===== config.mk =====
export PLATFORM = asap7
export DESIGN_NAME = fetch_buffer
export DESIGN_NICKNAME = d
export VERILOG_FILES = /design/src/rtl/cpu_pkg.sv /design/src/rtl/fb_storage.sv /design/src/rtl/fetch_buffer.sv
export SDC_FILE = /design/constraint.sdc
export NUM_CORES = 1
export LEC_CHECK = 0
export BUFFER_PORTS_ARGS = -buffer_cell BUFx2_ASAP7_75t_R
export CORE_UTILIZATION = 30
export CORNER = BC
export CTS_BUF_LIST = BUFx4_ASAP7_75t_R BUFx8_ASAP7_75t_R BUFx16f_ASAP7_75t_R
export DETAILED_ROUTE_END_ITERATION = 8
export GPL_TIMING_DRIVEN = 0
export SLEW_MARGIN = 40
export SYNTH_ARGS = -nofsm -noshare
export SYNTH_HDL_FRONTEND = slang
export SYNTH_SLANG_ARGS = --single-unit

===== constraint.sdc =====
# times in ps, capacitances in fF
create_clock -name clk -period 150 [get_ports clk]
set_input_delay 15 -clock clk [delete_from_list [all_inputs] [get_ports clk]]
set_output_delay 15 -clock clk [all_outputs]
set_load 0.5 [all_outputs]

===== src/rtl/cpu_pkg.sv =====
// Shared CPU definitions: datapath widths, default halt encoding and the
// fetch buffer state type.
package cpu_pkg;

  localparam int PC_W   = 8;
  localparam int INST_W = 9;

  localparam logic [INST_W-1:0] HALT_OPCODE_DEF = 9'h1FF;

  typedef enum logic {
    FB_RUN    = 1'b0,
    FB_HALTED = 1'b1
  } fb_state_e;

endpackage


===== src/rtl/fb_storage.sv =====
// Entry array for the fetch buffer: DEPTH registers, one write port and one
// asynchronous read port. Contents are not reset.
module fb_storage #(
  parameter int DEPTH = 2,
  parameter int W     = 17,
  parameter int AW    = $clog2(DEPTH)
) (
  input  logic          clk,
  input  logic          we_i,
  input  logic [AW-1:0] waddr_i,
  input  logic [W-1:0]  wdata_i,
  input  logic [AW-1:0] raddr_i,
  output logic [W-1:0]  rdata_o
);

  logic [W-1:0] mem_q [DEPTH];

  // Write the presented entry into the slot at the write pointer.
  always_ff @(posedge clk) begin
    if (we_i) begin
      mem_q[waddr_i] <= wdata_i;
    end
  end

  assign rdata_o = mem_q[raddr_i];

endmodule


===== src/rtl/fetch_buffer.sv =====
// Fetch buffer between the fetch stage and decode: a small FIFO of
// {pc, inst} entries with flush and halt detection.
// Optional feature: define FETCH_BUFFER_HALT_DETECT_EN to stop intake after
// the halt opcode is accepted and raise halt_out once the buffer drains.
// Without it the buffer never leaves FB_RUN and halt_out is tied low.
module fetch_buffer
  import cpu_pkg::*;
#(
  parameter int                DEPTH       = 2,
  parameter logic [INST_W-1:0] HALT_OPCODE = HALT_OPCODE_DEF
) (
  input  logic                       clk,
  input  logic                       reset,
  input  logic                       in_valid,
  input  logic [PC_W-1:0]            in_pc,
  input  logic [INST_W-1:0]          in_inst,
  output logic                       in_ready,
  output logic                       out_valid,
  output logic [PC_W-1:0]            out_pc,
  output logic [INST_W-1:0]          out_inst,
  input  logic                       out_ready,
  input  logic                       flush,
  output logic                       halt_out,
  output logic [$clog2(DEPTH):0]     count
);

  localparam int AW = $clog2(DEPTH);
  localparam int CW = AW + 1;
  localparam int EW = PC_W + INST_W;

`ifdef FETCH_BUFFER_HALT_DETECT_EN
  localparam bit HALT_EN = 1'b1;
`else
  localparam bit HALT_EN = 1'b0;
`endif

  fb_state_e     state_q, state_d;
  logic [AW-1:0] wr_ptr_q, wr_ptr_d;
  logic [AW-1:0] rd_ptr_q, rd_ptr_d;
  logic [CW-1:0] count_q, count_d;

  logic          push;
  logic          pop;
  logic [EW-1:0] rdata;

  // in_ready depends only on registered state, never on out_ready.
  assign in_ready  = (count_q < CW'(DEPTH)) && (state_q == FB_RUN);
  assign out_valid = (count_q != '0);
  assign push      = in_valid && in_ready;
  assign pop       = out_valid && out_ready;
  assign count     = count_q;
  assign out_pc    = rdata[EW-1:INST_W];
  assign out_inst  = rdata[INST_W-1:0];

  // A flush discards the cycle's push, so nothing is written then.
  fb_storage #(
    .DEPTH (DEPTH),
    .W     (EW),
    .AW    (AW)
  ) u_storage (
    .clk     (clk),
    .we_i    (push && !flush),
    .waddr_i (wr_ptr_q),
    .wdata_i ({in_pc, in_inst}),
    .raddr_i (rd_ptr_q),
    .rdata_o (rdata)
  );

  // Next-state for pointers, occupancy and halt FSM; flush overrides all.
  always_comb begin
    state_d  = state_q;
    wr_ptr_d = wr_ptr_q;
    rd_ptr_d = rd_ptr_q;
    count_d  = count_q;
    halt_out = HALT_EN && (state_q == FB_HALTED) && (count_q == '0);

    if (flush) begin
      state_d  = FB_RUN;
      wr_ptr_d = '0;
      rd_ptr_d = '0;
      count_d  = '0;
    end else begin
      if (push) begin
        wr_ptr_d = wr_ptr_q + AW'(1);
      end
      if (pop) begin
        rd_ptr_d = rd_ptr_q + AW'(1);
      end
      if (push && !pop) begin
        count_d = count_q + CW'(1);
      end else if (pop && !push) begin
        count_d = count_q - CW'(1);
      end
      if (HALT_EN && push && (in_inst == HALT_OPCODE)) begin
        state_d = FB_HALTED;
      end
    end
  end

  // State registers; reset takes priority over every other event.
  always_ff @(posedge clk) begin
    if (reset) begin
      state_q  <= FB_RUN;
      wr_ptr_q <= '0;
      rd_ptr_q <= '0;
      count_q  <= '0;
    end else begin
      state_q  <= state_d;
      wr_ptr_q <= wr_ptr_d;
      rd_ptr_q <= rd_ptr_d;
      count_q  <= count_d;
    end
  end

endmodule


# Word-level counts from Yosys, hierarchy flattened
# Memories as Yosys holds them, arrays and structs flattened. A register that Yosys moved wholly into a read port is not among the register bits.
# Index checks and enable logic that the tools add are counted.
word_totals:
  latchBits: 0
  out_inout_bits: 22
  rom_bits: 0
  elab_cells: 26
  ff_bits: 4
  input_bits: 22
  ramBits: 34
  mem_count: 1
memory_table:
  columns: ["memory", "words", "word_bits", "read_ports", "rd_ports_with_merged_regs", "write_ports", "line_no", "text"]
  rows:
  - ["u_storage.mem_q", 2, 17, 1, 1, 1, "fb_storage.sv:16", "logic [W-1:0] mem_q [DEPTH];"]
classes:
  order_cmp: 1
  addsub: 4
  n_reduce_logical: 11
  mul: 0
  shift: 0
  n_eq_ne: 0
  div_mod_pow: 0
  bitwise: 0
  muxes: 6
ops:
  columns: ["operator", "n"]
  rows:
  - ["$logic_and A1 B1 Y1", 5]
  - ["$mux W1", 4]
  - ["$mux W2", 2]
  - ["$reduce_bool A2 Y1", 2]
  - ["$logic_not A1 Y1", 3]
  - ["$add A1 B1 Y1 const B", 2]
  - ["$add A2 B1 Y2 const B", 1]
  - ["$lt A2 B2 Y1 const B", 1]
  - ["$reduce_or A2 Y1", 1]
  - ["$sub A2 B1 Y2 const B", 1]

# Logic depth before layout (Yosys ltp)
# Gate-level depths: netlist of run 1.
logic_depth:
  depth_word: 6
  depth_mapped: 5
  depth_no_buf: 3

# Cells and area by module
# Synthesis of run 1 repeated with hierarchy kept, for this count alone.
unflattened:
  cells_unflattened: 197
  hier_area_um2: 24.786
modules_own_cells:
  columns: ["mod", "cells_per_inst", "n_inst", "area_each_um2"]
  rows:
  - ["fb_storage", 167, 1, 21.535]
  - ["fetch_buffer", 30, 1, 3.251]

# Worst setup path before layout of run 1
# No wires, ideal clock.
synth_path:
  kind: "reg2reg"
  from: "reg count_q[1] (netlist: count[1])"
  to: "mem u_storage.mem_q[1][10]"
  t_arrival_ps: 134.6
  synth_period_minus_slack_ps: 149.7
  slack_ps: 0.3
  setup_ps: 15.0
  path_buffers: 1
  stages_incl_launch_ff: 5
  path_cell_list: "DFFHQNx1 -> NAND2x2 -> BUFx2 -> OR4x1 -> OA21x2"
synth_via:
  elab_chain_len: 5
synth_rtl:
  columns: ["element", "line_no", "text"]
  rows:
  - ["start, declared", "fetch_buffer.sv:40", "logic [CW-1:0] count_q, count_d;"]
  - ["start signal, assigned", "fetch_buffer.sv:111", "count_q <= count_d;"]
  - ["$lt A2 B2 Y1", "fetch_buffer.sv:47", "assign in_ready = (count_q < CW'(DEPTH)) && (state_q == FB_RUN);"]
  - ["$logic_and A1 B1 Y1", "fetch_buffer.sv:49", "assign push = in_valid && in_ready;"]
  - ["$logic_and A1 B1 Y1", "fetch_buffer.sv:62", ".we_i (push && !flush),"]
  - ["$mux W1", "fb_storage.sv:20", "if (we_i) begin"]
  - ["$mux W1 (implied by the code)", "fb_storage.sv:21", "mem_q[waddr_i] <= wdata_i;"]
  - ["end, declared", "fb_storage.sv:16", null]
# Every way passes these cells.

==> results.md, run 1 <==
- Hold WC Path Type: input port to flop
- CP endpoint: out_inst[3]
- TNS Setup: -288 ps
- F_max: 5940 MHz
- Inst Count DP: 328
- WP data required: 135 ps
- Post-detail-place hpwl: 412 um
- Cell count after synthesis: 219
- DP Area: 31.9 sq um
- Global-route wire length before repair: 961 um
- Final Critical Period: 168 ps
- Vias in the first global route: 2,110
- Largest net degree at the start of global routing: 12
- Maximum VDD drop: 5940 uV
- WL/cell: 1.62 um
- CTS tree: built
- Status: finished, violations left
- Mapped Nets: 241
- Clock Latency Late Sink: 41 ps
- Post-Syn Area: 27.0 sq um
- CP Capture Type: output pin
- Diode count: 0
- Final period utilization: 1.12
- Failing checks: negative setup slack
- CTS root buf: BUFx4
- Core box area: 86.8 sq um
- Clock Sink Count: 39
- RSZ-0062 raised after global routing: true
- Synth cell types: 22
- Register area share after synthesis: 0.422
- Setup Viol. Count Final: 17
- Final Util: 0.409
- Total congestion overflow: 0
- DIE HEIGHT: 11.5 um
- Synth Area per Inst: 0.123 sq um
- Crit path max fanout: 10
- Max_cap viols: 0
- DRC Markers: 0
- Reg-to-reg endpoint: u_storage.mem_q[0][9]$_DFFE_PP_
- Initial Utilization: 0.311
- CP Launch Type: flop
- Final instance area: 35.5 sq um
- Hold Vio Cnt, Final: 0
- DR vias: 2,118
- Total track usage: 0.0569
- IO Pins: 44
- Setup Skew: 1.36 ps
- Yosys reg bits: 39
- Worst Path Class, Setup: flop to output pin
- Synth Warn #: 1
- Vias per cell: 5.83
- Chip width: 11.5 um
- Number of DRC markers in iteration 0: 38
- Routability-driven placement congestion ratio: 0.528
- RR Startpoint: count[1]$_SDFFE_PP0P_
- Reg-to-reg slack, setup: 4 ps
- H-tree Lvls: 2
- DRT Wirelength: 587 um
- Share of cells above drive strength 1: 0.515
- Clock buffer depth: 2
- Final non-filler cell total: 363
- Worst-path clk slew: 16 ps
- Post-route ant nets: 0
- Worst-margin pin slew: 47.7 ps
- CP arrival: 153 ps
- Final Max Slew Viols: 0
- Row count: 34
- Drt pass-1 iters: 2
- TritonCTS Buffers: 5
- Die area: 132 sq um
- Leak pwr: 22.3 nW
- Area growth from synthesis to layout: 31.7%
- Number of port buffers: 41
- Max-slew headroom: 0.851
- Setup ws final: -18.4 ps
- PwrDens: 31,700 nW/um^2
- Layout Nets: 316
- FF-to-FF path depth: 4
-- report_power, final --
group,switching (W),leakage (nW),internal [W]
logic,0.000127,15.7,0.000196
registers,0.0000349,6.05,0.000524
clock network,0.000129,0.565,0.000114
total,0.000291,22.3,0.000833
-- cell usage in the layout, fill, tap and decap left out --
master and count:
INVx2 1, DFFHQNx2 1, TIELOx1 1, AO21x1 8, AOI21x1 2, BUFx6f 4, OR4x1 17, OR3x2 1
BUFx12f 2, BUFx4 7, NAND2x1 17, AND3x1 1, AND2x4 1, OAI21x1 1, OR3x1 1, INVx1 38
AND2x2 3, DFFHQNx1 38, XNOR2x2 1, NAND2x2 2, BUFx3 18, AO21x2 10, BUFx2 61, NOR2x1 2
AND4x1 17, OA21x2 38, BUFx4f 1, AND3x4 1
-- metal layers --
layer | wire [um] | up-vias | track usage
M2 | 253 | 1103 | 0.135
M7 | 0 | - | 0
M3 | 262 | 110 | 0.104
M5 | 21 | 0 | 0.0183
M1 | - | 879 | -
M6 | 0 | 0 | 0
M4 | 50 | 26 | 0.0210
-- cell type report --
| class | instances | area, sq um |
|---|---|---|
| fillers | 472 | 51.2 |
| multi-input cells | 123 | 12.4 |
| flip-flops and latches | 39 | 11.4 |
| repair buffers | 69 | 5.34 |
| well taps | 68 | 1.98 |
| plain buffers | 17 | 1.91 |
| inverters | 38 | 1.66 |
| clock buffers | 7 | 0.714 |
| clock inverters | 1 | 0.0583 |
| tie cells | 1 | 0.0437 |
-- Yosys cell counts --
master,count,area (sq um)
AND2x2,3,0.262
AND2x4,1,0.146
AND3x1,1,0.0875
AND3x4,1,0.204
AND4x1,17,1.74
AO21x1,8,0.700
AO21x2,10,1.02
AOI21x1,2,0.233
BUFx2,15,1.09
BUFx6f,3,0.437
DFFHQNx1,39,11.4
INVx1,38,1.66
NAND2x1,18,1.57
NAND2x2,1,0.146
NOR2x1,2,0.175
OA21x2,38,3.88
OAI21x1,1,0.117
OR3x1,1,0.0875
OR3x2,1,0.102
OR4x1,17,1.74
TIELOx1,1,0.0437
XNOR2x2,1,0.160
-- per-stage QoR --
stage | total power (W) | hold WS [ps] | worst slack [ps]
after floorplan | 0.000803 | 27.5 | 0.345
after global placement | 0.000872 | 41.5 | -13.0
after detailed placement | 0.000874 | 41.7 | -13.4
after CTS | 0.00113 | 3.30 | -17.9
after global routing | 0.00116 | 4.32 | -23.9
final | 0.00112 | 3.65 | -18.4
-- state kept, by name, indices dropped and copies added (netlist names), named ones only --
signal           flops
count                2
wr_ptr_q             1
rd_ptr_q             1
u_storage.mem_q     34
-- critical path: stages (launching register included) --
cell and delay (ps):
DFFHQNx1 38, BUFx6f 18, BUFx12f 16, NAND2x1 8
OA21x2 16, BUFx2 12
-- cell families (layout without fill, tap and decap cells) --
logic type / after synthesis / in the layout / share of synthesized area
AND/OR/NAND/NOR: 63 / 63 / 0.232
flip-flops: 39 / 39 / 0.422
XOR/XNOR: 1 / 1 / 0.00595
AO/OA/AOI/OAI: 59 / 59 / 0.221
buffers and inverters: 56 / 132 / 0.118
other: 1 / 1 / 0.00162
-- worst min-delay path by stage --
stage,from,to,slack (ps),depth (start not counted)
global placement,in_inst[3],u_storage.mem_q[0][3]$_DFFE_PP_,41,3
detailed placement,in_inst[6],u_storage.mem_q[0][6]$_DFFE_PP_,42,3
CTS,out_ready,flop,3,3
finish,out_ready,flop,4,3
global route,out_ready,flop,4,3
floorplan,in_inst[0],u_storage.mem_q[0][0]$_DFFE_PP_,28,2
-- repair_timing --
action,in CTS,in global routing
gates resized for setup,26,1
hold buffers,18,0
pin swaps,3,4
cloned,1,0
endpoints found under the hold margin,20,0
setup buffers,3,6
endpoints found under the setup margin,38,28
No activity file was read; power rests on OpenSTA's default activity.
==> inputs of run 2 (changes only) <==
--- a/config.mk
+++ b/config.mk
@@ -5,7 +5,7 @@
 export SDC_FILE = /design/constraint.sdc
 export NUM_CORES = 1
 export LEC_CHECK = 0
-export BUFFER_PORTS_ARGS = -buffer_cell BUFx2_ASAP7_75t_R
+export BUFFER_PORTS_ARGS = -buffer_cell BUFx3_ASAP7_75t_R
 export CORE_UTILIZATION = 30
 export CORNER = BC
 export CTS_BUF_LIST = BUFx4_ASAP7_75t_R BUFx8_ASAP7_75t_R BUFx16f_ASAP7_75t_R
==> run 2 against run 1 <==
- wire length grew 1.7%
- critical path depth is the same
- highest routed layer unchanged
- the run still ends with negative setup slack unresolved
- sequential share of layout area shrank 0.78 points
- fmax grew 0.33%
- via count shrank 1.7%
- critical endpoint is now out_inst[1]
- flip-flop and latch count is the same
==> results.md, run 2 (synthesis gave the netlist of run 1 again) <==
- Status: finished, violations left
- Failing checks: negative setup slack
- Setup Viol. Count Final: 17
- RSZ-0062 raised after global routing: true
- Global-route wire length before repair: 953 um
- Final Critical Period: 168 ps
- Crit path max fanout: 7
- Reg with most FFs: u_storage.mem_q
- PwrDens: 31,400 nW/um^2
- Int Pwr: 0.000848 W
- Inst Count DP: 328
- Crit-path max cell delay: 39 ps
- Switching share of power: 0.259
- F_max: 5960 MHz
- Top delay family on crit path: buffers and inverters
- Commonest non-fill, non-tap cell in the layout: BUFx3
- Chip width: 11.5 um
- Total congestion overflow: 0
- DIE HEIGHT: 11.5 um
- Vias per cell: 5.70
- Hold slack final: 2.88 ps
- Largest register FFs: 34
- Vias in the first global route: 2,041
- CP arrival: 153 ps
- Commonest non-fill, non-tap cells in the layout: BUFx3, INVx1, OA21x2, DFFHQNx1, BUFx2
- CTS tree: built
- Drt pass-1 iters: 3
- Initial Utilization: 0.311
- Hold Vio Cnt, Final: 0
- Max-slew headroom: 0.847
- Total track usage: 0.0563
- Setup Skew: 1.41 ps
- DR vias: 2,082
- Final non-filler cell total: 365
- Worst Path Class, Setup: flop to output pin
- Multi-input logic area: 12.6 sq um
- Clock Latency Late Sink: 41 ps
- TNS Setup: -290 ps
- Hold WC Path Type: input port to flop
- Net switching power figure: 0.000296 W
- Row count: 34
- Register cell area after layout: 11.4 sq um
- # fillers: 468
- Clock buffer depth: 2
- Comb power frac: 0.298
- TritonCTS Buffers: 5
- Final Max Slew Viols: 0
- Crit-path cells: BUFx6f > BUFx6f > NAND2x1 > OA21x2 > BUFx3
- Most frequent CP cell: BUFx6f
- H-tree Lvls: 2
- Clock Sink Count: 39
- CP Capture Type: output pin
- Post-route ant nets: 0
- Leak pwr: 23.4 nW
- Max_cap viols: 0
- Area growth from synthesis to layout: 35.0%
- Clk pwr share: 0.212
- Final period utilization: 1.12
- DRT Wirelength: 597 um
- Routability-driven placement congestion ratio: 0.524
- Number of DRC markers in iteration 0: 28
- CP Launch Type: flop
- Worst-path clk slew: 16 ps
- Layout Nets: 318
- Post-detail-place hpwl: 406 um
- Diode count: 0
- Overall Power: 0.00114 W
- Sequential Power Share: 0.490
- Largest net degree at the start of global routing: 12
- IO Pins: 44
- CTS root buf: BUFx4
- Number of port buffers: 41
- Share of cells above drive strength 1: 0.529
- Final Util: 0.420
- Maximum VDD drop: 5730 uV
- WL/cell: 1.64 um
- DRC Markers: 0
- Setup ws final: -17.9 ps
- Worst-margin pin slew: 48.9 ps
- Die area: 132 sq um
- WP data required: 135 ps
- Core box area: 86.8 sq um
- Slowest cell on crit path: DFFHQNx1
- Worst path buffer plus inverter count: 3
## run 2: cell types whose count changed in the layout (fill, tap and decap cells not counted)
cell	previous run	this run
NAND2x1	17	14
BUFx2	61	27
BUFx3	18	50
NAND2x2	2	5
BUFx4	7	8
BUFx6f	4	7
BUFx12f	2	1
BUFx4f	1	2
## run 2: tightest hold or removal path: stages
cell and delay [ps]:
BUFx3 12, AO21x1 14, AND2x2 13
## run 2: path summary, 6_finish.rpt
kind | from | endpoint | slack [ps] | depth (start not counted)
min reg2reg | u_storage.mem_q[1][9]$_DFFE_PP_ | u_storage.mem_q[1][9]$_DFFE_PP_ | 46 | 2
min | in_valid | count[1]$_SDFFE_PP0P_ | 3 | 3
max reg2reg | count[1]$_SDFFE_PP0P_ | u_storage.mem_q[0][3]$_DFFE_PP_ | 1 | 5
max | flop | out_inst[1] | -18 | 5
## run 2: area by class of cell
cell class,instances,share of cell area
clock buffers,7,0.0196
tie cells,1,0.00120
flip-flops and latches,39,0.313
repair buffers,71,0.169
plain buffers,17,0.0501
well taps,68,0.0545
inverters,38,0.0457
clock inverters,1,0.00160
multi-input cells,123,0.346
## run 2: repair_timing
| item | CTS | global route |
|---|---|---|
| hold buffers | 18 | 0 |
| pin swaps | 4 | 4 |
| setup buffers | 3 | 7 |
| setup endpoints to repair | 38 | 38 |
| endpoints found under the hold margin | 21 | 0 |
| gates resized for setup | 18 | 5 |
| cloned | 1 | 1 |
## run 2: routing by layer
layer / wire, um / track usage
M7: 0 / 0
M6: 0 / 0
M5: 21 / 0.0187
M4: 38 / 0.0186
M3: 277 / 0.103
M2: 259 / 0.135
## run 2: stage by stage
stage                     area (sq um)  worst slack (ps)
after global routing              36.4             -23.8
after floorplan                   27.0             0.345
after CTS                         35.5             -17.9
after detailed placement          32.5             -14.2
final                             36.4             -17.9
after global placement            32.5             -13.6
## run 2: power groups by stage
stage,clock (W),sequential (W),combinational (W)
global placement,0,0.000572,0.000317
finish,0.000243,0.000560,0.000341
floorplan,0,0.000570,0.000233
detailed placement,0,0.000573,0.000318
CTS,0.000245,0.000559,0.000334
global route,0.000255,0.000565,0.000360
==> inputs of run 3 (changes only) <==
==> constraint.sdc (replaced) <==
# times in ps, capacitances in fF
create_clock -name clk -period 150 [get_ports clk]
set_input_delay 7.5 -clock clk [delete_from_list [all_inputs] [get_ports clk]]
set_output_delay 7.5 -clock clk [all_outputs]
set_load 0.5 [all_outputs]
==> run 3 against run 2 <==
- the flow still finishes with violations (negative setup slack)
- critical path depth is the same
- non-clock buffer count grew 8
- final cell count grew 2.2%
- register-to-register slack better by 3 ps
- first-iteration DRC count is 18% lower
- global-route usage is 0.069 points higher
- combinational power about the same
- total power up 0.19%
- clock power barely moved
- largest power group unchanged
==> results.md, run 3 (synthesis gave the netlist of run 1 again) <==
- # fillers: 470
- Clock buffer depth: 2
- CP arrival: 153 ps
- CTS root buf: BUFx4
- Setup Skew: 1.42 ps
- Hold WC Path Type: input port to flop
- Diode count: 0
- Final Critical Period: 160 ps
- Setup ws final: -10.4 ps
- DP Area: 32.5 sq um
- Leak pwr: 23.9 nW
- CP Launch Type: flop
- Commonest non-fill, non-tap cell in the layout: BUFx3
- Total congestion overflow: 0
- CP Capture Type: output pin
- H-tree Lvls: 2
- Core box area: 86.8 sq um
- DRT Wirelength: 608 um
- Clock Sink Count: 39
- WL/cell: 1.63 um
- Vias per cell: 5.69
- Maximum VDD drop: 5720 uV
- Register cell area after layout: 11.4 sq um
- Layout Nets: 326
- WL M2: 264 um
- PwrDens: 31,000 nW/um^2
- Multi-input logic area: 12.5 sq um
- DR vias: 2,122
- Row count: 34
- DIE HEIGHT: 11.5 um
- FF-to-FF path depth: 4
- Final period utilization: 1.07
- WP data required: 143 ps
- Global-route wire length before repair: 967 um
- Vias in the first global route: 2,080
- Initial Utilization: 0.311
- Final Max Slew Viols: 0
- Hold Vio Cnt, Final: 0
- Post-detail-place hpwl: 406 um
- Failing checks: negative setup slack
- Drt pass-1 iters: 3
- Number of DRC markers in iteration 0: 23
- Largest register FFs: 34
- IO Pins: 44
- Worst Path Class, Setup: flop to output pin
- Max_cap viols: 0
- DRC Markers: 0
- Number of port buffers: 41
- Final instance area: 37.0 sq um
- Worst-path clk slew: 17 ps
- Routability-driven placement congestion ratio: 0.524
- CTS tree: built
- TritonCTS Buffers: 5
- F_max: 6230 MHz
- Worst-margin pin slew: 48.2 ps
- Setup Viol. Count Final: 17
- Max-slew headroom: 0.849
- Crit path max fanout: 7
- Post-route ant nets: 0
- Die area: 132 sq um
- Clock Latency Late Sink: 41 ps
- DR WL M3: 282 um
- Total track usage: 0.0570
- Reg with most FFs: u_storage.mem_q
- Status: finished, violations left
- Chip width: 11.5 um
- Final Util: 0.426
- Largest net degree at the start of global routing: 12
- Hold Path Stages: 4
- RSZ-0062 raised after global routing: true
- Area growth from synthesis to layout: 37.0%
- M4 WL post-DR: 38 um
- Share of cells above drive strength 1: 0.538
- Commonest non-fill, non-tap cells in the layout: BUFx3, INVx1, OA21x2, DFFHQNx1, BUFx2
-- run 3: cell types whose count changed in the layout (fill, tap and decap cells not counted), sizes merged --
cell  change
BUF       +8
-- run 3: power breakdown --
part	leakage (nW)	switching, W	internal, W
Combinational	17.3	0.000131	0.000213
Sequential	6.05	0.0000368	0.000524
Clock	0.565	0.000129	0.000113
-- run 3: timing repair --
action	in CTS	in global routing
pin swaps	1	3
setup buffers	3	6
endpoints found under the hold margin	39	1
endpoints found under the setup margin	37	35
cloned	1	1
hold buffers	25	1
gates resized for setup	17	4
-- run 3: metrics by stage --
step / setup WS, ps / setup TNS [ps] / hold slack (ps) / total power, W / instances
3_3_place_gp: -13.6 / -259 / 32.5 / 0.000889 / 328
3_5_place_dp: -14.2 / -259 / 32.7 / 0.000890 / 328
2_1_floorplan: 0.345 / 0 / 20.0 / 0.000803 / 219
5_1_grt: -16.3 / -251 / -0.0901 / 0.00118 / 373
6_report: -10.4 / -163 / 0.571 / 0.00115 / 373
4_1_cts: -10.4 / -156 / 0.0508 / 0.00114 / 365
-- run 3: critical path: stages, from the launching register on --
cell	delay [ps]
DFFHQNx1	39
BUFx6f	18
BUFx6f	16
NAND2x1	8
OA21x2	17
BUFx3	12
-- run 3: layout make-up --
cell class,count,share of cell area
Multi-Input combinational cell,123,0.339
Sequential cell,39,0.308
Timing Repair Buffer,78,0.179
Tap cell,68,0.0536
Buffer,18,0.0525
Inverter,38,0.0450
Clock buffer,7,0.0193
Clock inverter,1,0.00158
Tie cell,1,0.00118
-- run 3: final timing paths --
path / start / end / slack (ps)
worst max register to register: count[1]$_SDFFE_PP0P_ / u_storage.mem_q[1][6]$_DFFE_PP_ / 4
worst min register to register: u_storage.mem_q[1][9]$_DFFE_PP_ / u_storage.mem_q[1][9]$_DFFE_PP_ / 46
worst max-delay path: flop / out_inst[1] / -10
worst min-delay path: in_pc[5] / u_storage.mem_q[0][14]$_DFFE_PP_ / 0.6
-- run 3: layer usage --
layer / GRT usage / part of all wire / up-vias
M5: 0.0187 / 0.035 / 0
M7: 0 / 0 / -
M6: 0 / 0 / 0
M3: 0.106 / 0.46 / 99
M4: 0.0186 / 0.063 / 29
M2: 0.136 / 0.43 / 1095
M1: - / - / 899
